[src/rtl/tx_arbiter_module.sv]
// tx_arbiter_module
// Round-robin arbiter that lets four requesters share one UART transmitter.
// One byte is sent per grant. A frame ends on the transmitter's done pulse
// (the requester gets an Ack) or when a cycle budget runs out (Timeout).
//
// Ports:
//   CLK          in   1   system clock, rising edge
//   RSTn         in   1   asynchronous active-low reset
//   Req_Sig      in   4   level requests, bit i = requester i has a byte
//   Req_Data     in  32   byte of requester i on [8i+7:8i]
//   Ack_Sig      out  4   one-cycle pulse, bit i = requester i's byte sent
//   TX_Data      out  8   byte presented to the transmitter
//   TX_En_Sig    out  1   transmitter enable, high for the whole frame
//   TX_Done_Sig  in   1   one-cycle frame-complete pulse from transmitter
//   Busy_Sig     out  1   high whenever the FSM is not in IDLE
//   Grant_Idx    out  2   current or most recent granted requester
//   Timeout_Sig  out  1   one-cycle pulse when a frame is aborted
module tx_arbiter_module #(
    parameter int TIMEOUT_CYC = 60000
) (
    input  logic        CLK,
    input  logic        RSTn,
    input  logic [3:0]  Req_Sig,
    input  logic [31:0] Req_Data,
    output logic [3:0]  Ack_Sig,
    output logic [7:0]  TX_Data,
    output logic        TX_En_Sig,
    input  logic        TX_Done_Sig,
    output logic        Busy_Sig,
    output logic [1:0]  Grant_Idx,
    output logic        Timeout_Sig
);

    typedef enum logic [1:0] {
        IDLE = 2'd0,
        SEND = 2'd1,
        DONE = 2'd2
    } state_t;

    // Last SEND cycle: the counter is 0 in the first SEND cycle, so this
    // value is reached in SEND cycle number TIMEOUT_CYC.
    localparam logic [19:0] TERM_CNT = 20'(TIMEOUT_CYC - 1);

    state_t      state_q, state_d;
    logic [19:0] cnt_q, cnt_d;
    logic [1:0]  last_q, last_d;
    logic [3:0]  ack_d;
    logic [7:0]  tx_data_d;
    logic        tx_en_d;
    logic        busy_d;
    logic [1:0]  grant_d;
    logic        timeout_d;

    logic        rr_found;
    logic [1:0]  rr_idx;
    logic [1:0]  rr_cand;

    // Round-robin search starting just after the last served requester and
    // wrapping back to it, so the last one served has the lowest priority.
    always_comb begin
        rr_found = 1'b0;
        rr_idx   = last_q;
        rr_cand  = last_q;
        for (int i = 1; i <= 4; i++) begin
            rr_cand = last_q + 2'(i);
            if (!rr_found && Req_Sig[rr_cand]) begin
                rr_found = 1'b1;
                rr_idx   = rr_cand;
            end
        end
    end

    // Next-state and next-output logic. Every output is computed here one
    // cycle early and registered below, so nothing combinational leaves the
    // block. The pointer moves on both completion and timeout so a stuck
    // requester cannot hog the transmitter.
    always_comb begin
        state_d   = state_q;
        cnt_d     = cnt_q;
        last_d    = last_q;
        tx_data_d = TX_Data;
        grant_d   = Grant_Idx;
        tx_en_d   = TX_En_Sig;
        busy_d    = Busy_Sig;
        ack_d     = 4'b0000;
        timeout_d = 1'b0;

        case (state_q)
            IDLE: begin
                tx_en_d = 1'b0;
                busy_d  = 1'b0;
                if (rr_found) begin
                    state_d   = SEND;
                    tx_data_d = Req_Data[{rr_idx, 3'b000} +: 8];
                    grant_d   = rr_idx;
                    tx_en_d   = 1'b1;
                    busy_d    = 1'b1;
                    cnt_d     = 20'd0;
                end
            end
            SEND: begin
                cnt_d   = cnt_q + 20'd1;
                tx_en_d = 1'b1;
                busy_d  = 1'b1;
                // Done is tested first so it wins over a coincident timeout.
                if (TX_Done_Sig) begin
                    state_d = DONE;
                    tx_en_d = 1'b0;
                    ack_d   = 4'b0001 << Grant_Idx;
                    last_d  = Grant_Idx;
                end else if (cnt_q == TERM_CNT) begin
                    state_d   = DONE;
                    tx_en_d   = 1'b0;
                    timeout_d = 1'b1;
                    last_d    = Grant_Idx;
                end
            end
            DONE: begin
                state_d = IDLE;
                tx_en_d = 1'b0;
                busy_d  = 1'b0;
                cnt_d   = 20'd0;
            end
            default: begin
                state_d = IDLE;
                tx_en_d = 1'b0;
                busy_d  = 1'b0;
                cnt_d   = 20'd0;
            end
        endcase
    end

    // State and output registers. Reset gives requester 0 first priority by
    // parking the pointer at 3.
    always_ff @(posedge CLK or negedge RSTn) begin
        if (!RSTn) begin
            state_q     <= IDLE;
            cnt_q       <= 20'd0;
            last_q      <= 2'd3;
            Ack_Sig     <= 4'b0000;
            TX_Data     <= 8'h00;
            TX_En_Sig   <= 1'b0;
            Busy_Sig    <= 1'b0;
            Grant_Idx   <= 2'd0;
            Timeout_Sig <= 1'b0;
        end else begin
            state_q     <= state_d;
            cnt_q       <= cnt_d;
            last_q      <= last_d;
            Ack_Sig     <= ack_d;
            TX_Data     <= tx_data_d;
            TX_En_Sig   <= tx_en_d;
            Busy_Sig    <= busy_d;
            Grant_Idx   <= grant_d;
            Timeout_Sig <= timeout_d;
        end
    end

endmodule

[config.mk]
export PLATFORM = asap7
export DESIGN_NAME = tx_arbiter_module
export DESIGN_NICKNAME = d
export VERILOG_FILES = /design/src/rtl/tx_arbiter_module.sv
export SDC_FILE = /design/constraint.sdc
export NUM_CORES = 1
export LEC_CHECK = 0
export BUFFER_PORTS_ARGS = -buffer_cell BUFx2_ASAP7_75t_R
export CAP_MARGIN = 40
export CORE_MARGIN = 0.5
export CORE_UTILIZATION = 40
export CORNER = BC
export DETAILED_ROUTE_END_ITERATION = 6
export GPL_TIMING_DRIVEN = 0
export MAX_ROUTING_LAYER = M5
export PLACE_DENSITY_LB_ADDON = 0.05
export SYNTH_ARGS = -nofsm -noshare
export SYNTH_HDL_FRONTEND = slang
export SYNTH_SLANG_ARGS = --single-unit
[constraint.sdc]
# times in ps, capacitances in fF
create_clock -name CLK -period 340 [get_ports CLK]
set_clock_uncertainty 20 [all_clocks]
set_input_delay 68 -clock CLK [delete_from_list [all_inputs] [get_ports CLK]]
set_output_delay 68 -clock CLK [all_outputs]
set_load 0.5 [all_outputs]
[After elaboration in Yosys (flattened, before gate mapping)]
Index checks and enable logic that the tools add are counted.
Word-level totals
  bits in registers: 41
  bits of input ports: 39
  output and inout bits: 17
Operators by class
  add/sub/neg operators: 4
  magnitude comparators: 4
  equality and inequality tests: 4
  shifts and indexed selects: 2
  multiplexer cells: 34
  reductions and logical operators: 11
Operators with widths (number)
  $pmux W20 S2: 1
  $shiftx A32 B6 Y8: 1
  $add A20 B1 Y20 const B: 1
  $eq A20 B16 Y1 const B: 1
  $mux W20: 1
  $mux W2: 9
  $mux W1: 14
  $lt A2 B3 Y1 const B: 4
  $bmux W1 S2: 4
  $mux W4: 2
  $reduce_and A2 Y1: 3
  $add A2 B2 Y2 const B: 2
  $pmux W1 S2: 2
  $pmux W2 S2: 1
  $shl A1 B2 Y4 const A: 1
  $logic_and A1 B1 Y1: 3
  $logic_not A1 Y1: 3
  $ne A3 B3 Y1 const B: 1
  $add A2 B1 Y2 const B: 1
  $eq A2 B1 Y1 const B: 1
  $logic_not A2 Y1: 1
  $ne A2 B2 Y1 const B: 1
  $reduce_bool A2 Y1: 1

[Longest topological paths before layout]
Gate-level depths: netlist of run 1.
  depth in word-level cells: 15
  gate-level depth with buffers: 8

[Least setup slack after synthesis of run 1]
Ideal clock, no wire load.
  kind: register to register
  start point: reg cnt_q[0]
  end point: reg cnt_q[18]
  data arrival time: 212.4 ps
  data required time: 304.9 ps
  path slack: 92.5 ps
  stages on the path, launching flop included: 7
  path buffers: 1
  period minus slack after synthesis: 247.5 ps
  path through: DFFASRHQNx1 OR5x1 OR4x1 BUFx6f OR5x1 OR4x1 AOI21x1
On the way
  word-level cells in the longest chain between the ends: 2
RTL lines
  from (decl): RTL line 45  | logic [19:0] cnt_q, cnt_d;
  from (signal assigned): RTL line 148  | cnt_q <= cnt_d;
  $add A20 B1 Y20: RTL line 102  | cnt_d = cnt_q + 20'd1;
  $pmux W20 S2: RTL line 88  | case (state_q)
No other way between the ends.
A chain may end at the register's enable or synchronous reset.

[Final worst setup path of run 1]
Ends and elaborated chain as after synthesis.

==> results_dict.tcl, run 1 <==
set metrics [dict create \
    swShare_pct 43.5 \
    grt_max_degree 42 \
    worstSetupStartpointType "flop" \
    cts_setup_buffers 0 \
    synth-compound-area-share_pct 28.3 \
    wirelength_um 841 \
    vdd_drop_max_mv 4.48 \
    drv_cap 0 \
    die_w_um 11.2 \
    yosysUniqueCellTypes 34 \
    status "complete, no violations" \
    cts_buffers 5 \
    synthSimpleGateAreaFrac_pct 24.6 \
    rsz0062_at_grt "false" \
    pwr-share-comb_pct 59.5 \
    synth_comb_area_leader "compound AO/OA/AOI/OAI gates" \
    cts_buffer_depth 2 \
    detail_route.wl_per_cell_um 1.73 \
    netlist_instances 309 \
    ctsResizeCount 0 \
    ant_nets 0 \
    num_antenna_cells 0 \
    clock_latency_ps 41 \
    grt_pass1_wl_um 1360 \
    die-area_sq_um 127 \
    hold_path_class "reg2reg" \
    max_freq_ghz 3.80 \
    num_vias 3241 \
    placementRows 37 \
    synth-main-ff-cell "DFFASRHQNx1" \
    fin_util_pct 49.6 \
    grt_pass1_vias 2995 \
    hpwl_um 624 \
    p_seq_share_pct 28.5 \
    grt_usage_pct 10.9 \
    hold_violations 0 \
    p_int_w 0.000468 \
    cp.arrival_ps 270 \
    critPathKind "reg2reg" \
    drc_errors 0 \
    fin_setup_tns_ps 0 \
    nFillCells 607 \
    gp_congestion 0.579 \
    drt-initial-drc-count 84 \
    critPathMaxFanout 9 \
    powerDensity_nw_per_um2 16400 \
    core_sq_um 102 \
    cp.required_ps 348 \
    port_buffers 54 \
    yosys_warnings 1 \
    initial_core_util_pct 41.2 \
    synth-adder-area-share_pct 0 \
    layout_min_cycle_time_ps 263 \
    layout_commonest_cell "BUFx2" \
    io_pins 56 \
    ctsRootBufferMaster "BUFx2" \
    power.leakage_nw 24.6 \
    path_clk_slew_ps 29 \
    fin_nets 449 \
    fin_crit_sh_pct 77.3 \
    slew_viol_final 0 \
    postSynthAreaPerCell_sq_um 0.136 \
    layout_common_cells "BUFx2, INVx1, DFFASRHQNx1, TIEHIx1, AND2x2" \
    vias_per_cell 6.68 \
    syn_to_final_growth_pct 20.3 \
    grt.overflow.total 0 \
    cts.htree.levels 2 \
    ys_async_sr_fraction_pct 100 \
    first_pass_iters 3 \
    yosys.area_share.xor_xnor_pct 0 \
    clockPowerShare_pct 12.0 \
    switching_power_w 0.000360 \
    cts.sinks 41 \
    synth_area_sq_um 42.0 \
    synth-seq-cells 41 \
    endpoint_kind "flop" \
    die_h_um 11.2 \
    drive_above_1_share_pct 38.9 \
    cts_tree "done" \
    setup_viol 0 \
    yosysSeqAreaShare_pct 37.0 \
    cts-hold-fix-buffers 0 \
    maxSlewHeadroom_pct 56.2 \
    ff2ff_setup_slack_ps 77 \
    worst_slew_pin_slew_ps 140 \
]
-- critical path: stages (launching register included) --
cell and delay, ps:
DFFASRHQNx1 62, OR5x1 40, OR4x1 31, BUFx6f 17, OR5x1 40, OR4x1 30, AOI21x1 9
-- synth_stat cells (all sizes together), types with 2 or more instances --
cell       instances  area share (%)
AND3               6             1.2
AO21              12             2.5
AO222              8             3.3
OR3                8             1.8
OR2                3            0.62
INV               46             4.8
AND5               2            0.56
OR4               19             4.6
OAI21             15             4.2
NAND2             10             2.1
AND2              27             5.6
DFFASRHQN         41              37
OA21              19             4.6
AO31               8             4.4
OR5                4             1.1
AOI21              8             2.2
OA211              3            0.83
AOI221             9             4.4
AND4              22             5.3
NOR2               6             1.2
BUF               26             5.1
-- routing by layer --
layer  global-route usage, %  routed length, um
M2                      22.0                380
M3                      15.5                380
M4                      1.97                 56
M5                      1.81                 23
M6                         -                  0
M7                         -                  0
-- flip-flops by register name (all words and copies together) (netlist names) --
name and count:
cnt_q 20, last_q 2, Timeout_Sig 1, state_q 2, TX_En_Sig 1, TX_Data 8
Grant_Idx 2, Busy_Sig 1, Ack_Sig 4
-- per-stage QoR --
step / total power [W] / cell area [sq um] / hold WS (ps) / worst slack, ps / std cells
after CTS: 0.000834 / 50.5 / 22.1 / 76.6 / 485
final: 0.000828 / 50.5 / 21.9 / 77.1 / 485
after global placement: 0.000734 / 49.9 / 21.1 / 67.2 / 477
after global routing: 0.000866 / 50.5 / 22.8 / 71.3 / 485
after floorplan: 0.000640 / 43.8 / 19.1 / 92.5 / 349
after detailed placement: 0.000735 / 49.9 / 21.6 / 66.2 / 477
-- worst paths after layout --
check                           from         to  cells past startpoint
setup / recovery            cnt_q[0]  cnt_q[18]                      6
hold / removal             cnt_q[19]  cnt_q[19]                      1
setup reg to reg            cnt_q[0]  cnt_q[18]                      6
hold reg to reg            cnt_q[19]  cnt_q[19]                      1
max in group asynchronous       RSTn  last_q[0]                      1
min in group asynchronous       RSTn   cnt_q[9]                      1
-- final cells by class --
| type | count | area (sq um) | area share (%) |
|---|---|---|---|
| buffer | 26 | 2.14 | 4.24 |
| clock buffer | 7 | 0.612 | 1.21 |
| clock inverter | 1 | 0.0729 | 0.144 |
| inverter | 46 | 2.03 | 4.01 |
| multi-input combinational | 195 | 22.3 | 44.0 |
| sequential | 41 | 15.5 | 30.7 |
| tap | 74 | 2.16 | 4.27 |
| tie | 41 | 1.79 | 3.55 |
| timing repair buffer | 54 | 3.94 | 7.79 |
-- power by group through the flow --
stage / Sequential [W] / Clock, W / Combinational [W]
6_report: 0.000236 / 0.0000997 / 0.000492
3_5_place_dp: 0.000241 / 0 / 0.000495
2_1_floorplan: 0.000237 / 0 / 0.000403
5_1_grt: 0.000239 / 0.000106 / 0.000520
3_3_place_gp: 0.000241 / 0 / 0.000493
4_1_cts: 0.000236 / 0.000101 / 0.000496
-- logic make-up after synthesis --
group / count (synthesis)
DFF: 41
other: 1
AOI/OAI and AO/OA: 87
buffers and inverters: 72
and+or+nand+nor: 108
No activity file was read; power rests on OpenSTA's default activity.
==> run 2, diff against run 1 <==
--- a/config.mk
+++ b/config.mk
@@ -5,6 +5,7 @@
 export SDC_FILE = /design/constraint.sdc
 export NUM_CORES = 1
 export LEC_CHECK = 0
+export ABC_AREA = 1
 export BUFFER_PORTS_ARGS = -buffer_cell BUFx2_ASAP7_75t_R
 export CAP_MARGIN = 40
 export CORE_MARGIN = 0.5
==> constraint.sdc (replaced) <==
# times in ps, capacitances in fF
create_clock -name CLK -period 219 [get_ports CLK]
set_clock_uncertainty 20 [all_clocks]
set_input_delay 43.8 -clock CLK [delete_from_list [all_inputs] [get_ports CLK]]
set_output_delay 43.8 -clock CLK [all_outputs]
set_load 0.5 [all_outputs]
==> results_dict.tcl, run 2 <==
set metrics [dict create \
    fin_util_pct 50.5 \
    num_antenna_cells 0 \
    powerDensity_nw_per_um2 38400 \
    layout_setup_ws_ps -40.7 \
    swShare_pct 52.0 \
    num_vias 3196 \
    synth-seq-cells 41 \
    ctsRootBufferMaster "BUFx2" \
    drt-initial-drc-count 41 \
    grt_pass1_wl_um 1480 \
    synth_area_leader_cell "DFFASRHQNx1" \
    die-area_sq_um 131 \
    critPathMaxFanout 10 \
    syn_to_final_growth_pct 23.2 \
    rsz0062_at_grt "true" \
    drv_cap 0 \
    yosys-top-cells-area "DFFASRHQNx1, OAI21x1, AOI21x1" \
    yosysUniqueCellTypes 34 \
    setup_viol 29 \
    yosys.cell_count.top_type "INVx1" \
    cts.htree.levels 2 \
    drive_above_1_share_pct 28.3 \
    worstSetupStartpointType "flop" \
    first_pass_iters 2 \
    clock_latency_ps 39 \
    cp.arrival_ps 266 \
    core_sq_um 106 \
    die_w_um 11.4 \
    path_clk_slew_ps 26 \
    power.leakage_nw 27.1 \
    layout_min_cycle_time_ps 260 \
    p_seq_share_pct 17.1 \
    vias_per_cell 6.18 \
    grt_usage_pct 10.8 \
    maxSlewHeadroom_pct 53.7 \
    cts_buffer_depth 2 \
    multi_input_area_sq_um 25.1 \
    place_inst 504 \
    yosysTopAreaCellShare_pct 35.7 \
    critPathKind "reg2reg" \
    switching_power_w 0.00107 \
    grt_max_degree 42 \
    timing.hold.ws_ps 0.987 \
    grt.overflow.total 0 \
    pwr-share-comb_pct 75.8 \
    synth-main-ff-cell "DFFASRHQNx1" \
    postSynthAreaPerCell_sq_um 0.131 \
    finalPower_w 0.00206 \
    max_freq_ghz 3.85 \
    drc_errors 0 \
    io_pins 56 \
    detail_route.wl_per_cell_um 1.65 \
    ys_async_sr_fraction_pct 100 \
    cp.required_ps 225 \
    p_int_w 0.000991 \
    largest_reg_flops 20 \
    wirelength_um 854 \
    regMostFlops "cnt_q" \
    regArea_sq_um 15.5 \
    endpoint_kind "flop" \
    worst_slew_pin_slew_ps 148 \
    cts_buffers 5 \
    fin_setup_tns_ps -667 \
    netlist_instances 333 \
    hold_path_class "in2reg" \
    layout_commonest_cell "BUFx2" \
    nFillCells 614 \
    violations "negative setup slack" \
    ant_nets 0 \
    hpwl_um 655 \
    cts.sinks 41 \
    cts_tree "done" \
    fin_cells 517 \
    gp_congestion 0.545 \
    vdd_drop_max_mv 9.41 \
    reg_top3 "cnt_q x20, TX_Data x8, Ack_Sig x4" \
    hold_violations 0 \
    placementRows 38 \
    synth_commonest_cells "INVx1, DFFASRHQNx1, OAI21x1" \
    yosysSeqAreaShare_pct 35.7 \
    initial_core_util_pct 41.0 \
    die_h_um 11.4 \
    layout_common_cells "BUFx2, INVx1, DFFASRHQNx1, TIEHIx1, OAI21x1" \
    yosys_warnings 1 \
    synth_area_sq_um 43.6 \
    status "finished, violations left" \
    clockPowerShare_pct 7.1 \
    fin_nets 480 \
    port_buffers 55 \
    fin_crit_sh_pct 119 \
    slew_viol_final 0 \
    grt_pass1_vias 3253 \
]
==> run 2: cell count changes in the layout (fill, tap and decap cells not counted), moves of 9 or more <==
cell      delta
AND2x2      -20
OR4x1       -17
OA21x2      -12
NAND2x1     +19
AND4x1      -14
NOR2x1      +21
AOI221x1     -9
BUFx2       -16
AOI21x1     +20
OAI21x1     +17
AND3x1      +17
==> run 2: cell families after synthesis <==
kind of cell,synth area share (%)
DFF,35.7
xor gates and xnor gates,2.24
buffers and inverters,8.33
other,0.100
and+or+nand+nor,27.4
AOI/OAI and AO/OA,26.3
==> run 2: path summary, 6_finish.rpt <==
check | start | to | slack (ps) | cells after the start
max | last_q[0] | TX_Data[2] | -41 | 12
min in group asynchronous | RSTn | TX_Data[0] | 2 | 1
max in group asynchronous | RSTn | last_q[0] | 115 | 1
min | TX_Done_Sig | Ack_Sig[3] | 1 | 2
min reg2reg | Grant_Idx[0] | Ack_Sig[0] | 24 | 1
max reg2reg | last_q[0] | TX_Data[2] | -41 | 12
==> run 2: layout make-up <==
type                       instances  share of cell area (%)
inverter                          52                    4.48
multi-input combinational        229                    46.7
tie                               41                    3.34
tap                               76                    4.13
buffer                            10                    2.39
timing repair buffer              61                    8.88
clock buffer                       7                    1.14
sequential                        41                    29.0
==> run 2: routing by layer <==
layer	global-route usage (%)	part of all wire [%]	wire length, um	vias to the layer above
M7	-	0	0	-
M2	19.0	40	341	1750
M3	17.8	53	454	128
M6	-	0	0	0
M1	-	-	-	1287
M4	1.57	4.0	34	31
M5	2.05	2.8	24	0
==> run 2: power by group through the flow <==
stage	sequential, W	clock, W	combinational [W]
after floorplan	0.000359	0	0.00128
after global placement	0.000364	0	0.00147
after detailed placement	0.000364	0	0.00148
after CTS	0.000354	0.000149	0.00156
after global routing	0.000358	0.000155	0.00164
final	0.000354	0.000146	0.00156
==> run 2: stage by stage <==
step	instance area [sq um]	worst slack, ps
floorplan	45.7	-18.8
global placement	51.9	-41.7
detailed placement	51.9	-44.7
CTS	53.4	-39.4
global route	53.7	-50.9
finish	53.7	-40.7
==> run 2: worst max-delay path, stage by stage, from the launching register on <==
cell and delay [ps]:
DFFASRHQNx1 46, BUFx12 24, INVx8 9, NAND2x2 13, NAND2x2 11, NAND2x2 15
OAI21x1 27, AOI21x1 15, BUFx6f 18, OAI21x1 8, NAND2x1 14, AOI21x1 11
AOI21x1 10
==> run 2: what timing repair did <==
item	in CTS	in global routing
hold endpoints to repair	0	0
setup buffers	5	1
pin swaps	5	3
hold buffers	0	0
setup endpoints to repair	31	31
gates resized for setup	2	3
==> run 3, diff against run 2 <==
--- a/config.mk
+++ b/config.mk
@@ -15,6 +15,7 @@
 export GPL_TIMING_DRIVEN = 0
 export MAX_ROUTING_LAYER = M5
 export PLACE_DENSITY_LB_ADDON = 0.05
+export SKIP_CTS_REPAIR_TIMING = 1
 export SYNTH_ARGS = -nofsm -noshare
 export SYNTH_HDL_FRONTEND = slang
 export SYNTH_SLANG_ARGS = --single-unit
==> constraint.sdc (replaced) <==
# times in ps, capacitances in fF
create_clock -name CLK -period 270 [get_ports CLK]
set_clock_uncertainty 20 [all_clocks]
set_input_delay 54 -clock CLK [delete_from_list [all_inputs] [get_ports CLK]]
set_output_delay 54 -clock CLK [all_outputs]
set_load 0.5 [all_outputs]
==> results_dict.tcl, run 3 (synthesis gave the netlist of run 2 again) <==
set metrics [dict create \
    status "complete, no violations" \
    cpMaxStageDelayCell "DFFASRHQNx1" \
    critPathMaxFanout 10 \
    multi_input_area_sq_um 25.0 \
    power.leakage_nw 28.0 \
    slew_viol_final 0 \
    vias_per_cell 6.15 \
    cp.required_ps 277 \
    cp_top_family "simple AND/OR/NAND/NOR gates" \
    ctsRootBufferMaster "BUFx2" \
    wirelength_um 862 \
    die_h_um 11.4 \
    num_vias 3229 \
    powerDensity_nw_per_um2 32700 \
    regArea_sq_um 15.5 \
    cts.htree.levels 2 \
    core_sq_um 106 \
    grt_max_degree 42 \
    setup_viol 0 \
    layout_min_cycle_time_ps 259 \
    cts_buffers 5 \
    drt-initial-drc-count 68 \
    drive_above_1_share_pct 29.8 \
    regMostFlops "cnt_q" \
    dr_wl_m3_um 462 \
    layout_common_cells "BUFx2, INVx1, DFFASRHQNx1, TIEHIx1, OAI21x1" \
    timing.hold.ws_ps 10.1 \
    first_pass_iters 2 \
    fin_util_pct 51.4 \
    fin_nets 487 \
    grt_usage_pct 10.7 \
    maxSlewHeadroom_pct 55.3 \
    path_buf_inv 2 \
    drt-m2-wl_um 339 \
    nFillCells 631 \
    syn_to_final_growth_pct 25.4 \
    pre_cts_ws_ps -2.91 \
    die-area_sq_um 131 \
    finalPower_w 0.00179 \
    worst_slew_pin_slew_ps 143 \
    reg_top3 "cnt_q x20, TX_Data x8, Ack_Sig x4" \
    fin_crit_sh_pct 96.1 \
    ant_nets 0 \
    detail_route.wl_per_cell_um 1.64 \
    drc_errors 0 \
    routed.top_layer "M5" \
    initial_core_util_pct 41.0 \
    cts_buffer_depth 2 \
    hold_violations 0 \
    endpoint_kind "flop" \
    vdd_drop_max_mv 9.65 \
    num_antenna_cells 0 \
    grt_pass1_vias 3189 \
    placementRows 38 \
    max_freq_ghz 3.86 \
    largest_reg_flops 20 \
    layout_setup_ws_ps 10.6 \
    cts_tree "done" \
    die_w_um 11.4 \
    crit_top_cell "NAND2x2" \
    clock_latency_ps 40 \
    cp.arrival_ps 266 \
    layout_commonest_cell "BUFx2" \
    hold_path_class "in2reg" \
    hpwl_um 649 \
    gp_congestion 0.547 \
    grt.overflow.total 0 \
    io_pins 56 \
    cts.sinks 41 \
    route.m4.wl_um 37 \
    path_clk_slew_ps 28 \
    port_buffers 55 \
    worstSetupStartpointType "flop" \
    cpPeakStageDelay_ps 49 \
    critPathKind "reg2reg" \
    path_cells "BUFx12 -> INVx8 -> NAND2x2 -> NAND2x2 -> NAND2x2 -> OAI21x1 -> NAND3x2 -> AND3x1 -> OAI21x1 -> AOI21x1" \
    drv_cap 0 \
    grt_pass1_wl_um 1440 \
]
-- run 3: cell count changes in the layout (fill, tap and decap cells not counted), sizes merged --
cell,change
BUF,+8
-- run 3: metrics by stage --
step           TNS [ps]  cells  cell area, sq um
3_5_place_dp      -15.3    504              51.6
2_1_floorplan         0    373              45.3
5_1_grt          -0.165    525              54.7
4_1_cts               0    512              52.5
6_report              0    525              54.7
3_3_place_gp      -11.6    504              51.6
-- run 3: report_power, final --
| part | total (W) | internal, W | switching (W) |
|---|---|---|---|
| combinational | 0.00134 | 0.000548 | 0.000794 |
| sequential | 0.000290 | 0.000262 | 0.0000279 |
| clock | 0.000155 | 0.0000798 | 0.0000750 |
-- run 3: per-layer routing --
metal  track usage (%)  up-vias
M2                18.2     1775
M7                   -        -
M4                1.63       31
M6                   -        0
M5                2.21        0
M3                17.8      120
M1                   -     1303
-- run 3: final cells by class --
cell class | count | area share (%)
sequential | 41 | 28.4
multi-input combinational | 229 | 45.8
inverter | 52 | 4.40
tap | 76 | 4.05
buffer | 10 | 2.29
timing repair buffer | 68 | 10.1
tie | 41 | 3.28
clock buffer | 8 | 1.65
-- run 3: worst paths after layout --
check / from / endpoint / slack, ps / depth (start not counted)
max: last_q[0] / TX_Data[2] / 11 / 10
min: TX_Done_Sig / Ack_Sig[2] / 10 / 2
max reg2reg: last_q[0] / TX_Data[2] / 11 / 10
min reg2reg: Grant_Idx[0] / Ack_Sig[2] / 24 / 1
max in group asynchronous: RSTn / last_q[1] / 155 / 1
min in group asynchronous: RSTn / TX_Data[1] / 12 / 1
